## config.mk

```make
export PLATFORM = asap7
export DESIGN_NAME = spi_stream_tx
export DESIGN_NICKNAME = d
export VERILOG_FILES = /design/src/rtl/spi_stream_tx.sv
export SDC_FILE = /design/constraint.sdc
export NUM_CORES = 1
export LEC_CHECK = 0
export ABC_AREA = 1
export BUFFER_PORTS_ARGS = -buffer_cell BUFx2_ASAP7_75t_R
export CAP_MARGIN = 20
export CORE_ASPECT_RATIO = 0.8
export CORE_UTILIZATION = 60
export CORNER = TC
export CTS_CLUSTER_SIZE = 40
export DETAILED_ROUTE_END_ITERATION = 7
export PLACE_DENSITY = 0.82
export SYNTH_ARGS = -nofsm -noshare
export SYNTH_HDL_FRONTEND = slang
export SYNTH_SLANG_ARGS = --single-unit
```

## constraint.sdc

```tcl
# times in ps, capacitances in fF
create_clock -name CLK_40_i -period 380 [get_ports CLK_40_i]
set_clock_uncertainty 20 [all_clocks]
set_input_delay 38 -clock CLK_40_i [delete_from_list [all_inputs] [get_ports CLK_40_i]]
set_output_delay 38 -clock CLK_40_i [all_outputs]
set_load 1 [all_outputs]
```

## src/rtl/spi_stream_tx.sv

```systemverilog
// Frame transmitter: accepts bytes over valid/ready and shifts them out MSB-first
// with a generated serial clock, active-low chip select and a per-byte strobe.
module spi_stream_tx #(
    parameter int CLK_DIV     = 4,
    parameter int FRAME_BYTES = 100
) (
    input  logic       CLK_40_i,
    input  logic       reset_i,
    input  logic       start_req_i,
    input  logic [7:0] tx_data_i,
    input  logic       tx_valid_i,
    output logic       tx_ready_o,
    output logic       SPI_clk_o,
    output logic       serial_data_o,
    output logic       chip_select_o,
    output logic       data_write_clk_o,
    output logic       busy_o,
    output logic       frame_done_o,
    output logic       underrun_o
);

    localparam int BYTE_W = (FRAME_BYTES > 1) ? $clog2(FRAME_BYTES) : 1;
    localparam int DIV_W  = (CLK_DIV > 1) ? $clog2(CLK_DIV) : 1;
    localparam logic [DIV_W-1:0]  DIV_LOAD  = DIV_W'(CLK_DIV - 1);
    localparam logic [BYTE_W-1:0] LAST_BYTE = BYTE_W'(FRAME_BYTES - 1);

    typedef enum logic [2:0] {
        S_IDLE,
        S_LOAD,
        S_SHIFT_LO,
        S_SHIFT_HI,
        S_TAIL
    } state_t;

    state_t            state_q, state_d;
    logic [7:0]        shreg_q, shreg_d;
    logic [2:0]        bit_cnt_q, bit_cnt_d;
    logic [BYTE_W-1:0] byte_cnt_q, byte_cnt_d;
    logic [DIV_W-1:0]  div_q, div_d;
    logic              stall_q, stall_d;
    logic              spi_clk_q, spi_clk_d;
    logic              sdata_q, sdata_d;
    logic              cs_q, cs_d;
    logic              dwc_q, dwc_d;
    logic              ready_q, ready_d;
    logic              busy_q, busy_d;
    logic              done_q, done_d;
    logic              underrun_q, underrun_d;

    always_ff @(posedge CLK_40_i) begin
        if (reset_i) begin
            state_q    <= S_IDLE;
            shreg_q    <= '0;
            bit_cnt_q  <= '0;
            byte_cnt_q <= '0;
            div_q      <= '0;
            stall_q    <= 1'b0;
            spi_clk_q  <= 1'b0;
            sdata_q    <= 1'b0;
            cs_q       <= 1'b1;
            dwc_q      <= 1'b0;
            ready_q    <= 1'b0;
            busy_q     <= 1'b0;
            done_q     <= 1'b0;
            underrun_q <= 1'b0;
        end else begin
            state_q    <= state_d;
            shreg_q    <= shreg_d;
            bit_cnt_q  <= bit_cnt_d;
            byte_cnt_q <= byte_cnt_d;
            div_q      <= div_d;
            stall_q    <= stall_d;
            spi_clk_q  <= spi_clk_d;
            sdata_q    <= sdata_d;
            cs_q       <= cs_d;
            dwc_q      <= dwc_d;
            ready_q    <= ready_d;
            busy_q     <= busy_d;
            done_q     <= done_d;
            underrun_q <= underrun_d;
        end
    end

    always_comb begin
        state_d    = state_q;
        shreg_d    = shreg_q;
        bit_cnt_d  = bit_cnt_q;
        byte_cnt_d = byte_cnt_q;
        div_d      = div_q;
        stall_d    = stall_q;
        spi_clk_d  = spi_clk_q;
        sdata_d    = sdata_q;
        cs_d       = cs_q;
        dwc_d      = dwc_q;
        ready_d    = ready_q;
        busy_d     = busy_q;
        done_d     = 1'b0;
        underrun_d = underrun_q;

        case (state_q)
            S_IDLE: begin
                spi_clk_d = 1'b0;
                sdata_d   = 1'b0;
                cs_d      = 1'b1;
                dwc_d     = 1'b0;
                ready_d   = 1'b0;
                busy_d    = 1'b0;
                if (start_req_i) begin
                    state_d    = S_LOAD;
                    cs_d       = 1'b0;
                    busy_d     = 1'b1;
                    ready_d    = 1'b1;
                    byte_cnt_d = '0;
                    stall_d    = 1'b0;
                    underrun_d = 1'b0;
                end
            end

            S_LOAD: begin
                if (tx_valid_i) begin
                    shreg_d   = tx_data_i;
                    sdata_d   = tx_data_i[7];
                    bit_cnt_d = '0;
                    div_d     = DIV_LOAD;
                    ready_d   = 1'b0;
                    state_d   = S_SHIFT_LO;
                end else begin
                    // The first empty LOAD cycle is the normal inter-byte slot, not a stall.
                    if (stall_q) underrun_d = 1'b1;
                    stall_d = 1'b1;
                end
            end

            S_SHIFT_LO: begin
                if (div_q == '0) begin
                    spi_clk_d = 1'b1;
                    dwc_d     = (bit_cnt_q == 3'd7);
                    div_d     = DIV_LOAD;
                    state_d   = S_SHIFT_HI;
                end else begin
                    div_d = div_q - 1'b1;
                end
            end

            S_SHIFT_HI: begin
                if (div_q == '0) begin
                    spi_clk_d = 1'b0;
                    dwc_d     = 1'b0;
                    if (bit_cnt_q != 3'd7) begin
                        shreg_d   = {shreg_q[6:0], 1'b0};
                        sdata_d   = shreg_q[6];
                        bit_cnt_d = bit_cnt_q + 1'b1;
                        div_d     = DIV_LOAD;
                        state_d   = S_SHIFT_LO;
                    end else if (byte_cnt_q == LAST_BYTE) begin
                        div_d   = DIV_LOAD;
                        state_d = S_TAIL;
                    end else begin
                        byte_cnt_d = byte_cnt_q + 1'b1;
                        ready_d    = 1'b1;
                        stall_d    = 1'b0;
                        state_d    = S_LOAD;
                    end
                end else begin
                    div_d = div_q - 1'b1;
                end
            end

            S_TAIL: begin
                // The frame_done cycle is still spent in TAIL so a start in it is ignored.
                if (done_q) begin
                    state_d = S_IDLE;
                end else if (div_q == '0) begin
                    cs_d    = 1'b1;
                    busy_d  = 1'b0;
                    sdata_d = 1'b0;
                    done_d  = 1'b1;
                end else begin
                    div_d = div_q - 1'b1;
                end
            end

            default: state_d = S_IDLE;
        endcase
    end

    assign tx_ready_o       = ready_q;
    assign SPI_clk_o        = spi_clk_q;
    assign serial_data_o    = sdata_q;
    assign chip_select_o    = cs_q;
    assign data_write_clk_o = dwc_q;
    assign busy_o           = busy_q;
    assign frame_done_o     = done_q;
    assign underrun_o       = underrun_q;

endmodule

```

### Word-level counts from Yosys, hierarchy flattened

Cells that the tools add are included.

| cells by class | value |
|---|---|
| $add $sub $neg | 3 |
| bitwise operators | 1 |
| mux-type cells | 59 |
| reductions and logical operators | 21 |
| equal/unequal tests | 21 |

Operator list:

| operator | count |
|---|---|
| $mux 7 | 7 |
| $mux 3 | 10 |
| $pmux 7 s2 | 2 |
| $ne 2x2->1 const B | 13 |
| $mux 1 | 22 |
| $reduce_and 5->1 | 4 |
| $pmux 3 s5 | 1 |
| $mux 2 | 7 |
| $pmux 1 s3 | 4 |
| $reduce_and 6->1 | 2 |
| $pmux 2 s4 | 1 |
| $reduce_and 4->1 | 2 |
| $reduce_bool 2->1 | 4 |
| $reduce_bool 4->1 | 2 |
| $add 7x1->7 const B | 1 |
| $eq 7x7->1 const B | 1 |
| $eq 3x2->1 const B | 2 |
| $eq 3x3->1 const B | 2 |
| $pmux 1 s2 | 3 |
| $pmux 3 s2 | 1 |
| $reduce_and 3->1 | 2 |
| $reduce_bool 3->1 | 2 |
| $ne 4x4->1 const B | 1 |
| $pmux 1 s4 | 1 |
| 8 further kinds | 8 |

| storage, ports and cells | value |
|---|---|
| bits in registers | 31 |
| output and inout port bits | 8 |
| input port bits | 12 |
| word-level logic and storage cells | 119 |

### Logic depth before layout (Yosys ltp)

| logic depth | value |
|---|---|
| depth in word-level cells | 5 |
| depth in mapped cells | 9 |
| gate-level depth less buffers | 8 |

### Worst setup path before layout

Ideal clock, no wire load.

| path | value |
|---|---|
| kind | register to register |
| from | reg byte_cnt_q[0] |
| to | reg byte_cnt_q[6] |
| path buffers | 0 |
| slack | 110.7 ps |
| data required time | 339.7 ps |
| clock period less this slack | 269.3 ps |
| arrival | 228.9 ps |
| cell stages (with the launch flop) | 9 |
| setup time | 20.3 ps |
| cells stage by stage | DFFHQNx1 NOR2x2 NAND2x2 NOR2x2 OAI21x1 INVx2 NOR2x2 AOI21x1 NOR2x2 |

| between the ends | value |
|---|---|
| word-level cells in the longest chain between the ends | 5 |
| elaborated cells between the ends (all ways) | 8 |
| those cells by class | add/sub: 1; eq/ne: 2; mux: 4; reduce/logical: 1 |

RTL lines:

| element | RTL line | text |
|---|---|---|
| start: declaration | 38 | `logic [BYTE_W-1:0] byte_cnt_q, byte_cnt_d;` |
| start signal: assignment | 70 | `byte_cnt_q <= byte_cnt_d;` |
| $add 7x1->7 | 159 | `byte_cnt_d = byte_cnt_q + 1'b1;` |
| $mux 7 | 155 | `end else if (byte_cnt_q == LAST_BYTE) begin` |
| $mux 7 | 149 | `if (bit_cnt_q != 3'd7) begin` |
| $mux 7 | 146 | `if (div_q == '0) begin` |
| $pmux 7 s2 | 100 | `case (state_q)` |

Parallel ways exist; a longest one is shown, timed or not. The select of a mux whose other input is x is not followed.
A chain may end at the register's enable or synchronous reset.

### Final worst setup path

| path | value |
|---|---|
| from | reg state_q[0] |
| to | reg div_q[1] |

| between the ends | value |
|---|---|
| word-level cells in the longest chain between the ends | 3 |
| elaborated cells between the ends (all ways) | 11 |
| those cells by class | eq/ne: 8; mux: 1; reduce/logical: 2 |

RTL lines:

| element | RTL line | text |
|---|---|---|
| start: declaration | 35 | `state_t state_q, state_d;` |
| start signal: assignment | 67 | `state_q <= state_d;` |
| $eq 3x2->1 (tied with other cells) | 100 |  |
| $ne 4x4->1 (no line) (tied with other cells) | - |  |
| $reduce_and 5->1 (no line) | - |  |
| end signal: assignment | 71 | `div_q <= div_d;` |
| end: declaration | 39 | `logic [DIV_W-1:0] div_q, div_d;` |

Parallel ways exist; a longest one is shown, timed or not.

==> impl_results.md <==
* GR Overflow Total at 0
* Htree depth at 2
* DP Area at 34.9 µm²
* Setup repair after global routing missed its margin: no
* Peak supply drop at 0.00178 V
* Die W at 10.3 µm
* Slew margin rel. at 66.5%
* Vias at 2080
* Nets@finish at 306
* Area grow syn2layout at 8.28%
* Drt wl/cell at 1.45 µm
* Number of global-route vias before repair at 2051
* Asr flop ratio synth at 0%
* Setup crit start kind: register
* Initial drt markers at 28
* Most used DFF post-synth: DFFHQNx1
* GP Congestion at 0.530
* Slew @ Worst Pin at 107 ps
* Netlist Area Pre-Place at 32.8 µm²
* Arr. time, crit path at 336 ps
* CTS tree: done
* Final ANT Viol Nets at 0
* Worst hold path class: in2reg
* GRT busiest layer: M2
* M2 Use GR at 15.8%
* Share of cells above drive strength 1 at 26.6%
* Hold Worst Slack at 1.74 ps
* Seq cells post-synth at 31
* Clock latency at the later pin of the worst-skew pair at 50 ps
* Fin Setup TNS at 0 ps
* Initial core utilization at 61.6%
* Register area at 9.04 µm²
* Multi-input combinational cell area at 20.3 µm²
* Gate Count Post-Synth at 270
* Synth top area cells: DFFHQNx1 28%, NAND2x1 11%, AOI21x1 9.3%
* Chip Height at 8.61 µm
* Root Driver: BUFx2
* DPL Wire Length at 394 µm
* WL final at 493 µm
* Clock Pin Slew Worst Setup and Hold Paths at 28 ps
* Leak Pwr at 29.3 nW
* First-pass GRT wire length at 855 µm
* PD cells at 8710 nW/µm²
* Pre-antenna DRT Iters at 2
* Final Hold Fails at 0
* Ys Warns at 1
* Full die area at 88.3 µm²
* Period utilization at 83.3%
* GRT M4 Usage at 2.48%
* GRT Total Usage at 7.35%
* Outcome: completed
* Fillers at 270
* Area leader, netlist: DFFHQNx1
* Post-CTS sizing at 0
* Synth cell types at 35
* Post-layout min period at 317 ps
* Antenna cell count at 0
* Top cell type's share of synthesized area at 27.6%
* Count leader, synth: NAND2x1
* Num CTS Buffers at 5
* Finish-stage setup viols at 0
* Fmax at 3160 MHz
* Synth cell count leaders: 42 x NAND2x1, 39 x INVx1, 31 x DFFHQNx1
* Drt drc at 0
* Final-report max-slew violation count at 0
* Crit path required time at 399 ps
* Vias/cell at 6.10
* Clk buf depth at 2
* Syn_nets at 282
* Final Cell Area at 35.5 µm²
* Synthesized area per cell at 0.121 µm²
* Post-CTS Hold Fix Bufs at 2
* Largest net degree at the start of global routing at 15
* Post-synthesis sequential area ratio at 27.6%
* Core region area at 53.2 µm²
* IO Pins at 20
* Num Clock Sinks at 31
* Setup Buffers After CTS at 0
* Port-buffer cells at 19
* Crit Path Category: reg2reg
* Row count at 24
* Max-cap viol count at 0
* CP Max Fanout at 6
* Critical Path Sink Type: register
* GRT M3 Usage at 14.9%
## cell type report
type	count	area share, %
inverters	47	6.58
repair buffers	26	5.55
clock buffers	6	1.23
multi-input cells	183	57.2
well taps	48	3.95
flip-flops and latches	31	25.5
## registers in the layout, indices dropped and copies added, names as in the netlist
register	flops
div_q	2
chip_select_o	1
stall_q	1
state_q	3
byte_cnt_q	7
frame_done_o	1
serial_data_o	1
shreg_q	7
busy_o	1
underrun_o	1
tx_ready_o	1
data_write_clk_o	1
SPI_clk_o	1
bit_cnt_q	3
## power by group
part	switching [mW]	internal [mW]	total [mW]	leakage, nW
Combinational	0.0879	0.0495	0.137	22.0
Sequential	0.0110	0.113	0.125	6.87
Clock	0.0309	0.0161	0.0469	0.409
## cell usage in the layout (no fill, tap or decap), types with 6 or more instances in the layout
cell      synthesis  layout
DFFHQNx1         31      31
NOR2x2            6       6
AO21x1           12      12
OA21x2            7       7
INVx1            39      39
OAI21x1          21      21
NOR2x1           24      24
NAND3x1           9       9
NAND2x1          42      42
BUFx2             3      27
AOI21x1          26      26
AND2x2            9       9
## layer usage
| layer | wire (µm) | part of all wire, % |
|---|---|---|
| M7 | 0 | 0 |
| M6 | 0 | 0 |
| M5 | 14 | 2.8 |
| M4 | 35 | 7.1 |
| M3 | 244 | 49 |
| M2 | 198 | 40 |
## final timing paths
check	to	cells past startpoint	slack (ps)	start
setup reg to reg	div_q[1]	9	63	state_q[0]
hold / removal	shreg_q[0]	4	2	tx_data_i[0]
hold reg to reg	bit_cnt_q[2]	1	39	bit_cnt_q[2]
setup / recovery	div_q[1]	9	63	state_q[0]
## cell families (layout without fill, tap and decap cells)
kind of cell           count (synthesis)  in the layout  share of synthesized area [%]
AO/OA/AOI/OAI                         71             71                           24.3
buffers and inverters                 56             79                           10.5
XOR/XNOR                               3              3                           1.47
flip-flops                            31             31                           27.6
AND/OR/NAND/NOR                      109            109                           36.2
## worst max-delay path, cell delays in order, from the launching register on
cell	delay, ps
DFFHQNx1	93
BUFx3	41
NAND2x2	15
NOR2x2	25
INVx2	20
NAND2x1	25
NOR2x1	17
NOR2x1	21
NAND3x1	14
AOI21x1	13
## metrics by stage
step           util, %  setup slack (ps)  cells  total power [mW]
2_1_floorplan        -               111    270             0.254
3_3_place_gp      65.6              67.3    333             0.266
3_5_place_dp      65.6              63.1    333             0.266
4_1_cts           66.7              64.4    341             0.311
5_1_grt           66.7              51.4    341             0.320
6_report          66.7              63.5    341             0.309
Note: power is estimated with default switching activity, not from simulation.
